File: src/rtl/serial_adder.sv
// serial_adder: bit-serial WIDTH-bit adder around a one-bit full-adder cell
// with a registered carry. Operands are captured on an accepted start and
// consumed LSB-first, one bit per clock. The sum bits are gathered into a
// parallel result, and a one-cycle done pulse marks each new result.
//
// Ports:
//   clk    - system clock, all state changes on the rising edge
//   rst_n  - asynchronous active-low reset
//   start  - request, sampled only in IDLE or FIN
//   a, b   - operands, captured when start is accepted
//   cin    - initial carry-in, captured with a/b
//   busy   - high while bits are being processed (RUN)
//   done   - one-cycle pulse: sum/cout newly valid
//   sum    - registered result a+b+cin, modulo 2^WIDTH
//   cout   - registered carry out of bit WIDTH-1
module serial_adder #(
  parameter int WIDTH = 8
) (
  input  logic             clk,
  input  logic             rst_n,
  input  logic             start,
  input  logic [WIDTH-1:0] a,
  input  logic [WIDTH-1:0] b,
  input  logic             cin,
  output logic             busy,
  output logic             done,
  output logic [WIDTH-1:0] sum,
  output logic             cout
);

  // The counter must be able to hold WIDTH, the value it reaches on the exit edge.
  localparam int CW = $clog2(WIDTH + 1);
  localparam logic [CW-1:0] LAST = CW'(WIDTH - 1);

  typedef enum logic [1:0] {
    IDLE,
    RUN,
    FIN
  } state_t;

  state_t           state;
  logic [WIDTH-1:0] ra;
  logic [WIDTH-1:0] rb;
  logic [WIDTH-1:0] rs;
  logic [WIDTH-1:0] rs_next;
  logic             cy;
  logic [CW-1:0]    cnt;
  logic             s;
  logic             c;

  // One-bit full-adder cell. The stored carry is fed back as carry-in.
  assign s = ra[0] ^ rb[0] ^ cy;
  assign c = (ra[0] & rb[0]) | (cy & (ra[0] ^ rb[0]));

  // The sum register fills from the MSB. After WIDTH shifts the first bit
  // produced (the LSB) has reached bit 0. Shifting and then overwriting the top
  // bit also covers WIDTH=1 without a special case.
  always_comb begin
    // NOTE: every always_comb output gets a default first, so no path can leave it unassigned and infer a latch.
    rs_next            = rs >> 1;
    rs_next[WIDTH-1]   = s;
  end

  // NOTE: all sequential state uses non-blocking assignments, so each register samples pre-edge values of its peers.
  always_ff @(posedge clk or negedge rst_n) begin
    if (!rst_n) begin
      state <= IDLE;
      busy  <= 1'b0;
      done  <= 1'b0;
      sum   <= '0;
      cout  <= 1'b0;
      ra    <= '0;
      rb    <= '0;
      rs    <= '0;
      cy    <= 1'b0;
      cnt   <= '0;
    end else begin
      done <= 1'b0;
      case (state)
        // FIN accepts start exactly like IDLE, so back-to-back operations
        // complete one result every WIDTH+1 cycles.
        IDLE, FIN: begin
          if (start) begin
            ra    <= a;
            rb    <= b;
            cy    <= cin;
            cnt   <= '0;
            busy  <= 1'b1;
            state <= RUN;
          end else begin
            busy  <= 1'b0;
            state <= IDLE;
          end
        end

        // start is not examined here. Requests during RUN are dropped.
        RUN: begin
          rs  <= rs_next;
          ra  <= ra >> 1;
          rb  <= rb >> 1;
          cy  <= c;
          cnt <= cnt + 1'b1;
          if (cnt == LAST) begin
            sum   <= rs_next;
            cout  <= c;
            busy  <= 1'b0;
            done  <= 1'b1;
            state <= FIN;
          end
        end

        default: begin
          busy  <= 1'b0;
          state <= IDLE;
        end
      endcase
    end
  end

endmodule

File: config.mk
export PLATFORM = ihp-sg13g2
export DESIGN_NAME = serial_adder
export DESIGN_NICKNAME = d
export VERILOG_FILES = /design/src/rtl/serial_adder.sv
export SDC_FILE = /design/constraint.sdc
export NUM_CORES = 1
export LEC_CHECK = 0
export BUFFER_PORTS_ARGS = -buffer_cell sg13g2_buf_2
export CORE_AREA = 18 18 96 99
export CTS_CLUSTER_SIZE = 6
export DETAILED_ROUTE_END_ITERATION = 8
export DIE_AREA = 0 0 114 117
export GPL_TIMING_DRIVEN = 0
export PLACE_DENSITY_LB_ADDON = 0.15
export SETUP_SLACK_MARGIN = 0.02
export SLEW_MARGIN = 30
export SYNTH_ARGS = -nofsm -noshare
export SYNTH_HDL_FRONTEND = slang
export SYNTH_SLANG_ARGS = --single-unit
File: constraint.sdc
create_clock -name clk -period 1.5 [get_ports clk]
set_input_delay 0.3 -clock clk [delete_from_list [all_inputs] [get_ports clk]]
set_output_delay 0.3 -clock clk [all_outputs]
set_load 0.03 [all_outputs]
==> results.py, run 1 <==
metrics = {
    "sta": {
        "drv_fanout": 0,
        "hold_viol": 0,
        "tightest_slew_ns": 0.255,
        "slew_viol_final": 0,
        "slew-limit-headroom_pct": 89.8,
        "tns_ns": 0,
        "final.period_utilization_pct": 83.5,
        "holdWs_ns": 0.248,
        "timing.fmax_mhz": 799,
        "setup_viol": 0,
        "rsz0062_at_grt": "false",
        "fin_skew_ns": 0.00440,
        "min_period_ns": 1.25,
    },
    "worst_setup_path": {
        "cp-end-kind": "register",
        "slowest_stage": "dfrbpq_1",
        "crit_family": "simple AND/OR/NAND/NOR gates",
        "critPathMaxStageDelay_ns": 0.24,
        "required_ns": 1.61,
        "path_buf_inv": 2,
        "start_kind": "register",
        "arrival_ns": 1.36,
        "crit_chain": "nand3_1 > nor3_2 > buf_8 > buf_1 > mux2_1",
        "critical_path_class": "register to register",
        "rrSetupSlack_ns": 0.25,
        "path_max_fanout": 8,
    },
    "clock_tree": {
        "cts_root_buffer": "buf_4",
        "cts_tree": "done",
        "clkTransAtPathRegs_ns": 0.04,
        "cts_setup_buffers": 0,
        "ctsResizeCount": 0,
        "htree_num_levels": 3,
        "cts_made_buffers": 9,
        "clk_path_buf_depth": 2,
        "cts_hold_buf": 0,
        "clkLatencyLatePin_ns": 0.22,
        "clock-sinks": 40,
    },
    "die": {
        "start_util_pct": 51.9,
        "die_w_um": 114,
        "die_height_um": 117,
        "rows": 21,
        "top_level_ports": 31,
        "dieArea_mm2": 0.0133,
        "nWellTaps": 0,
        "core_mm2": 0.00617,
    },
    "yosys": {
        "seq_area_frac_synth_pct": 61.2,
        "synth_cell_types": 22,
        "yosysMostFrequentCell": "mux2_1",
        "synthTopCellsByArea": "dfrbpq_1 (61%), mux2_1 (24%), nand3_1 (1.7%)",
        "yosys_warnings": 1,
        "synth_area_mm2": 0.00320,
        "syn_nets": 147,
        "syn_inst": 127,
        "yosysTopAreaCellShare_pct": 61.2,
        "synthFlopType": "dfrbpq_1",
        "synth_common_cells": "mux2_1 (43), dfrbpq_1 (40), nand3_1 (6)",
        "syn_area_per_cell_um2": 25.2,
        "synth_seq_cells": 40,
        "synth_top_area_cell": "dfrbpq_1",
    },
    "drt": {
        "avgRoutedWirePerCell_um": 27.6,
        "drt-total-wl_um": 4890,
        "dr.pass1.iters": 4,
        "drt_iter0_markers": 32,
        "vias": 1089,
        "vias_per_cell": 6.15,
        "remaining_drc_errors": 0,
        "ant_nets": 0,
    },
    "global_routing": {
        "grt_pass1_wl_um": 7980,
        "grt_pass1_vias": 1207,
        "grtUsageTotal_pct": 5.58,
        "overflow": 0,
        "antenna_found_initial": 0,
        "grt_max_degree": 9,
    },
    "placed_design": {
        "place_congestion": 0.471,
        "hpwl_um": 3740,
        "place_inst": 168,
        "io_buffer_count": 30,
    },
    "power": {
        "p_sw_share_pct": 23.0,
        "p_sw_w": 0.000890,
        "clkPwrFrac_pct": 11.4,
        "p_int_w": 0.00297,
        "seqPwrFrac_pct": 58.7,
        "pwr-share-comb_pct": 29.9,
        "leakagePower_nw": 178,
        "peakVddDrop_uv": 6420,
        "p_per_area_mw_per_mm2": 1050,
    },
    "outcome": {
        "status": "complete, no violations",
    },
    "finish": {
        "area_growth_pct": 15.1,
        "fin_cells": 177,
        "drive_gt1_share_pct": 27.1,
        "layout.nets": 199,
        "antenna_cells": 0,
        "post-route-util_pct": 59.7,
    },
    "job": {
        "cap_violations": 0,
    },
    "worst_hold_path": {
        "holdCritPathClass": "input port to register",
    },
}
final cells by class:
cell class,instances,area [um2]
Inverter,2,10.9
Multi-Input combinational cell,78,1140
Buffer,7,90.7
Fill cell,322,2490
Timing Repair Buffer,41,352
Sequential cell,40,1960
Clock buffer,9,131
per-stage QoR:
step	setup slack [ns]	total power, W	cell area, um2
2_1_floorplan	0.510	0.00313	3200
3_3_place_gp	0.385	0.00338	3470
3_5_place_dp	0.232	0.00346	3550
4_1_cts	0.241	0.00390	3690
5_1_grt	0.151	0.00406	3690
6_report	0.248	0.00386	3690
tightest hold or removal path, cell delays in order:
cell     delay (ns)
buf_2          0.06
inv_1          0.03
o21ai_1        0.06
placed cells by master, fill, tap and decap left out:
cell type	n
mux2_1	43
dfrbpq_1	40
buf_2	31
buf_1	13
buf_4	12
nand3_1	6
o21ai_1	5
a21oi_1	4
nand2_1	3
nand2b_1	2
nor2b_1	2
mux2_2	2
xnor2_1	2
nor2_1	2
inv_1	2
or3_1	2
nor3_2	1
buf_8	1
nor3_1	1
or2_2	1
and2_1	1
a21o_1	1
per-layer routing:
| metal | track usage, % | wire (um) |
|---|---|---|
| Metal5 | 0 | 0 |
| Metal4 | 0 | 37 |
| Metal3 | 8.92 | 2190 |
| Metal2 | 13.8 | 2670 |
state kept, by name, indices dropped and copies added, names as in the netlist:
| signal | cells |
|---|---|
| cy | 1 |
| done | 1 |
| cnt | 4 |
| rs | 7 |
| state | 2 |
| ra | 8 |
| rb | 8 |
| cout | 1 |
| sum | 8 |
kinds of logic after synthesis:
logic type / share of synthesized area, %
simple gates: 6.18
flops: 61.2
buf+inv: 3.17
mux: 25.6
xor+xnor: 0.907
compound gates: 2.95
power by group through the flow:
stage	sequential, W	combinational, W	clock, W
detailed placement	0.00229	0.00116	0
finish	0.00226	0.00115	0.000442
floorplan	0.00235	0.000774	0
CTS	0.00228	0.00117	0.000454
global route	0.00231	0.00126	0.000493
global placement	0.00227	0.00111	0
final timing paths:
kind,from,endpoint,cells after the start
max,cnt[0]$_DFFE_PN0P_,sum[4]$_DFFE_PN0P_,5
min in group asynchronous,rst_n,state[1]$_DFFE_PN0P_,2
max reg2reg,cnt[0]$_DFFE_PN0P_,sum[4]$_DFFE_PN0P_,5
min reg2reg,ra[7]$_DFFE_PN0P_,ra[7]$_DFFE_PN0P_,2
min,a[7],ra[7]$_DFFE_PN0P_,3
max in group asynchronous,rst_n,sum[0]$_DFFE_PN0P_,3
No activity file was read; power rests on OpenSTA's default activity.
==> run 2: changes to the inputs <==
--- a/config.mk
+++ b/config.mk
@@ -6,10 +6,10 @@
 export NUM_CORES = 1
 export LEC_CHECK = 0
 export BUFFER_PORTS_ARGS = -buffer_cell sg13g2_buf_2
-export CORE_AREA = 18 18 96 99
+export CORE_AREA = 18 18 100 103
 export CTS_CLUSTER_SIZE = 6
 export DETAILED_ROUTE_END_ITERATION = 8
-export DIE_AREA = 0 0 114 117
+export DIE_AREA = 0 0 118 121
 export GPL_TIMING_DRIVEN = 0
 export PLACE_DENSITY_LB_ADDON = 0.15
 export SETUP_SLACK_MARGIN = 0.02
==> constraint.sdc (replaced) <==
create_clock -name clk -period 1.1 [get_ports clk]
set_input_delay 0.22 -clock clk [delete_from_list [all_inputs] [get_ports clk]]
set_output_delay 0.22 -clock clk [all_outputs]
set_load 0.03 [all_outputs]
==> run 2 against run 1 <==
Setup slack worse by 0.16 ns. Final cell count is 1.7% higher. Global-route usage is 0.32 points lower. Critical path depth is 1 higher. Critical path type unchanged. Highest routed layer unchanged.
==> results.py, run 2 (same netlist as run 1, synthesis figures left out) <==
metrics = {
    "worst_setup_path": {
        "rrSetupSlack_ns": 0.08,
        "start_kind": "register",
        "regToRegStartpoint": "state[0]$_DFFE_PN0P_",
        "cp-end-kind": "register",
        "crit_path_end": "ra[6]$_DFFE_PN0P_",
        "r2r-end": "ra[6]$_DFFE_PN0P_",
        "cp-startpoint": "state[0]$_DFFE_PN0P_",
        "critical_path_class": "register to register",
        "required_ns": 1.21,
        "path_max_fanout": 8,
        "arrival_ns": 1.13,
        "rr_worst_depth": 6,
    },
    "clock_tree": {
        "cts_made_buffers": 9,
        "cts_tree": "done",
        "clock-sinks": 40,
        "clkLatencyLatePin_ns": 0.23,
        "clk_path_buf_depth": 2,
        "clkTransAtPathRegs_ns": 0.04,
        "cts_root_buffer": "buf_4",
        "htree_num_levels": 3,
    },
    "sta": {
        "tns_ns": 0,
        "slew-limit-headroom_pct": 90.8,
        "setup_viol": 0,
        "slew_viol_final": 0,
        "fin_skew_ns": 0.00317,
        "timing.fmax_mhz": 985,
        "drv_fanout": 0,
        "final.period_utilization_pct": 92.3,
        "holdWs_ns": 0.162,
        "hold_viol": 0,
        "min_period_ns": 1.02,
        "rsz0062_at_grt": "false",
        "tightest_slew_ns": 0.229,
    },
    "finish": {
        "final_cell_mix": "mux2_1 (43), dfrbpq_1 (38), buf_2 (34)",
        "num-fill-cells": 359,
        "design_area_mm2": 0.00374,
        "antenna_cells": 0,
        "layout_commonest_cell": "mux2_1",
        "area_growth_pct": 16.8,
        "drive_gt1_share_pct": 30.6,
        "seq_area_mm2": 0.00196,
        "layout.nets": 202,
        "multi_input_area_mm2": 0.00114,
        "reg_top3": "ra: 8 flops, rb: 8 flops, sum: 8 flops",
    },
    "global_routing": {
        "grtUsageTotal_pct": 5.26,
        "grt_max_degree": 9,
        "grt_pass1_vias": 1210,
        "antenna_found_initial": 0,
        "overflow": 0,
        "grt_pass1_wl_um": 7790,
    },
    "placed_design": {
        "place_congestion": 0.485,
        "io_buffer_count": 30,
        "dpl-instance-area_mm2": 0.00355,
        "hpwl_um": 3690,
    },
    "drt": {
        "wl_metal4_um": 19,
        "top_layer_used": "Metal4",
        "ant_nets": 0,
        "metal3_length_um": 2170,
        "vias": 1063,
        "vias_per_cell": 5.91,
        "drt-total-wl_um": 4990,
        "avgRoutedWirePerCell_um": 27.7,
        "remaining_drc_errors": 0,
        "dr.pass1.iters": 4,
        "metal2Wirelength_um": 2800,
        "drt_iter0_markers": 40,
    },
    "worst_hold_path": {
        "holdCritPathClass": "input port to register",
        "hold_depth": 3,
    },
    "power": {
        "leakagePower_nw": 215,
        "p_per_area_mw_per_mm2": 1420,
        "total_power_w": 0.00532,
        "peakVddDrop_uv": 9690,
    },
    "outcome": {
        "status": "complete, no violations",
    },
    "die": {
        "nWellTaps": 0,
        "core_mm2": 0.00679,
        "top_level_ports": 31,
        "rows": 22,
        "die_height_um": 121,
        "dieArea_mm2": 0.0143,
        "start_util_pct": 47.2,
        "die_w_um": 118,
    },
    "job": {
        "cap_violations": 0,
    },
}
run 2: layout make-up:
cell class	count	area share (%)
Clock buffer	9	3.49
Sequential cell	40	52.5
Buffer	7	2.67
Inverter	2	0.291
Timing Repair Buffer	44	10.5
Multi-Input combinational cell	78	30.5
run 2: metrics by stage:
| stage | util (%) | setup WS, ns | instances |
|---|---|---|---|
| 6_report | 55.1 | 0.0845 | 180 |
| 5_1_grt | 55.1 | 0.0263 | 180 |
| 4_1_cts | 54.9 | 0.0508 | 180 |
| 3_5_place_dp | 52.4 | -0.153 | 168 |
| 3_3_place_gp | 51.2 | 0.0716 | 157 |
| 2_1_floorplan | - | 0.110 | 127 |
run 2: critical path, stage by stage (launching register included):
cell and delay (ns):
dfrbpq_2 0.21, nand2b_1 0.10, buf_8 0.10, buf_4 0.10
buf_4 0.12, mux2_1 0.17, mux2_1 0.11
run 2: layer usage:
layer,up-vias,GRT usage [%]
Metal4,0,0
Metal1,592,-
Metal2,465,13.7
Metal5,-,0
Metal3,6,8.14
run 2: what timing repair did:
action,4_1_cts,5_1_grt
setup buffers,3,0
setup endpoints to repair,9,21
hold buffers,0,0
resized for setup,5,5
gates cloned,0,0
pin swaps,2,2
run 2: worst min-delay path by stage:
stage | start | to
2_1_floorplan | ra[7]$_DFFE_PN0P_ | ra[7]$_DFFE_PN0P_
3_3_place_gp | ra[7]$_DFFE_PN0P_ | ra[7]$_DFFE_PN0P_
3_5_place_dp | ra[7]$_DFFE_PN0P_ | ra[7]$_DFFE_PN0P_
4_1_cts | a[7] | ra[7]$_DFFE_PN0P_
5_1_grt | a[7] | ra[7]$_DFFE_PN0P_
6_report | a[7] | ra[7]$_DFFE_PN0P_
run 2: power by group:
group / total [W] / internal (W) / switching [W]
Clock: 0.000603 / 0.000299 / 0.000303
Combinational: 0.00162 / 0.000945 / 0.000670
Sequential: 0.00310 / 0.00285 / 0.000246
Total: 0.00532 / 0.00410 / 0.00122
==> run 3: changes to the inputs <==
--- a/config.mk
+++ b/config.mk
@@ -6,10 +6,10 @@
 export NUM_CORES = 1
 export LEC_CHECK = 0
 export BUFFER_PORTS_ARGS = -buffer_cell sg13g2_buf_2
-export CORE_AREA = 18 18 100 103
+export CORE_AREA = 18 18 115 118
 export CTS_CLUSTER_SIZE = 6
 export DETAILED_ROUTE_END_ITERATION = 8
-export DIE_AREA = 0 0 118 121
+export DIE_AREA = 0 0 133 136
 export GPL_TIMING_DRIVEN = 0
 export PLACE_DENSITY_LB_ADDON = 0.15
 export SETUP_SLACK_MARGIN = 0.02
==> run 3 against run 2 <==
First-iteration DRC count down 30%. Final cell count shrank 0.56%. Non-clock buffer count down 1. Global-route usage is 1.1 points lower.
==> results.py, run 3 (same netlist as run 1, synthesis figures left out) <==
metrics = {
    "finish": {
        "drive_gt1_share_pct": 29.6,
        "final_cell_mix": "mux2_1 (43), dfrbpq_1 (38), buf_2 (32)",
        "layout.nets": 201,
        "antenna_cells": 0,
        "design_area_mm2": 0.00373,
        "reg_top3": "ra: 8 flops, rb: 8 flops, sum: 8 flops",
        "num-fill-cells": 599,
        "multi_input_area_mm2": 0.00114,
        "post-route-util_pct": 39.3,
        "fin_cells": 179,
        "layout_commonest_cell": "mux2_1",
        "area_growth_pct": 16.4,
        "seq_area_mm2": 0.00196,
    },
    "global_routing": {
        "grt_max_degree": 9,
        "grtUsageTotal_pct": 4.16,
        "grt_pass1_wl_um": 7810,
        "grt_pass1_vias": 1189,
        "overflow": 0,
        "antenna_found_initial": 0,
    },
    "sta": {
        "fin_skew_ns": 0.00514,
        "drv_fanout": 0,
        "final.period_utilization_pct": 92.3,
        "tightest_slew_ns": 0.236,
        "timing.fmax_mhz": 984,
        "rsz0062_at_grt": "false",
        "slew_viol_final": 0,
        "hold_viol": 0,
        "min_period_ns": 1.02,
        "slew-limit-headroom_pct": 90.6,
        "setup_viol": 0,
        "tns_ns": 0,
    },
    "placed_design": {
        "hpwl_um": 3740,
        "dpl-instance-area_mm2": 0.00355,
        "place_congestion": 0.452,
        "place_inst": 168,
        "io_buffer_count": 30,
    },
    "worst_setup_path": {
        "critPathMaxStageDelay_ns": 0.21,
        "start_kind": "register",
        "rrSetupSlack_ns": 0.08,
        "crit_family": "buffers and inverters",
        "cp-end-kind": "register",
        "slowest_stage": "dfrbpq_2",
        "crit_chain": "nand2b_1 > buf_8 > buf_4 > buf_4 > mux2_1 > mux2_1",
        "arrival_ns": 1.13,
        "path_buf_inv": 3,
        "critical_path_class": "register to register",
        "rr_worst_depth": 6,
        "regToRegStartpoint": "state[0]$_DFFE_PN0P_",
        "r2r-end": "ra[5]$_DFFE_PN0P_",
        "required_ns": 1.21,
        "path_max_fanout": 8,
    },
    "drt": {
        "ant_nets": 0,
        "avgRoutedWirePerCell_um": 28.1,
        "metal2Wirelength_um": 2820,
        "wl_metal4_um": 47,
        "metal3_length_um": 2160,
        "remaining_drc_errors": 0,
        "drt_iter0_markers": 28,
        "vias": 1077,
        "dr.pass1.iters": 4,
        "drt-total-wl_um": 5030,
        "vias_per_cell": 6.02,
    },
    "die": {
        "die_height_um": 136,
        "nWellTaps": 0,
        "dieArea_mm2": 0.0181,
        "start_util_pct": 33.8,
        "top_level_ports": 31,
        "rows": 26,
        "core_mm2": 0.00948,
        "die_w_um": 133,
    },
    "power": {
        "leakagePower_nw": 378,
        "total_power_w": 0.00531,
        "peakVddDrop_uv": 9550,
        "p_per_area_mw_per_mm2": 1420,
    },
    "worst_hold_path": {
        "holdCritPathClass": "input port to register",
        "hold_end": "ra[7]$_DFFE_PN0P_",
        "hold_depth": 3,
        "hp-start": "a[7]",
    },
    "clock_tree": {
        "clkLatencyLatePin_ns": 0.23,
        "clock-sinks": 40,
        "cts_root_buffer": "buf_4",
        "cts_made_buffers": 9,
        "htree_num_levels": 3,
        "clkTransAtPathRegs_ns": 0.04,
        "clk_path_buf_depth": 2,
        "cts_tree": "done",
    },
    "outcome": {
        "status": "complete, no violations",
    },
    "job": {
        "cap_violations": 0,
    },
}
run 3: layout make-up:
cell class | instances | share of cell area (%)
flip-flops and latches | 40 | 52.7
repair buffers | 43 | 10.3
inverters | 2 | 0.292
plain buffers | 7 | 2.68
multi-input cells | 78 | 30.6
clock buffers | 9 | 3.50
run 3: power breakdown:
group,internal [W],switching (W)
clock,0.000299,0.000309
combinational,0.000933,0.000674
sequential,0.00285,0.000240
run 3: stage by stage:
step,setup WS [ns],hold WS [ns]
finish,0.0843,0.168
CTS,0.0454,0.159
detailed placement,-0.155,0.291
floorplan,0.110,0.266
global placement,0.0636,0.277
global route,0.0229,0.146
run 3: worst max path at each step:
stage                              end  cells after the start                  from  slack [ns]
floorplan            ra[5]$_DFFE_PN0P_                      5  state[0]$_DFFE_PN0P_        0.11
global placement     rb[2]$_DFFE_PN0P_                      5                 start        0.06
detailed placement  sum[3]$_DFFE_PN0P_                      5    cnt[0]$_DFFE_PN0P_       -0.15
CTS                 cnt[1]$_DFFE_PN0P_                      5  state[1]$_DFFE_PN0P_        0.05
global route        sum[1]$_DFFE_PN0P_                      5    cnt[1]$_DFFE_PN0P_        0.02
finish               ra[5]$_DFFE_PN0P_                      6  state[0]$_DFFE_PN0P_        0.08
run 3: metal layers:
metal   part of all wire, %  vias up  track usage, %
Metal2                   56      479            11.4
Metal5                    0        -               0
Metal3                   43        8            6.04
Metal4                 0.94        0               0
Metal1                    -      590               -
run 3: timing repair:
action / 4_1_cts / 5_1_grt
setup buffers: 2 / 0
pin swaps: 2 / 1
endpoints found under the setup margin: 11 / 10
resized for setup: 5 / 3
hold buffers: 0 / 0
run 3: worst min-delay path, cell delays in order:
cell and delay (ns):
buf_2 0.06, inv_1 0.03, o21ai_1 0.06
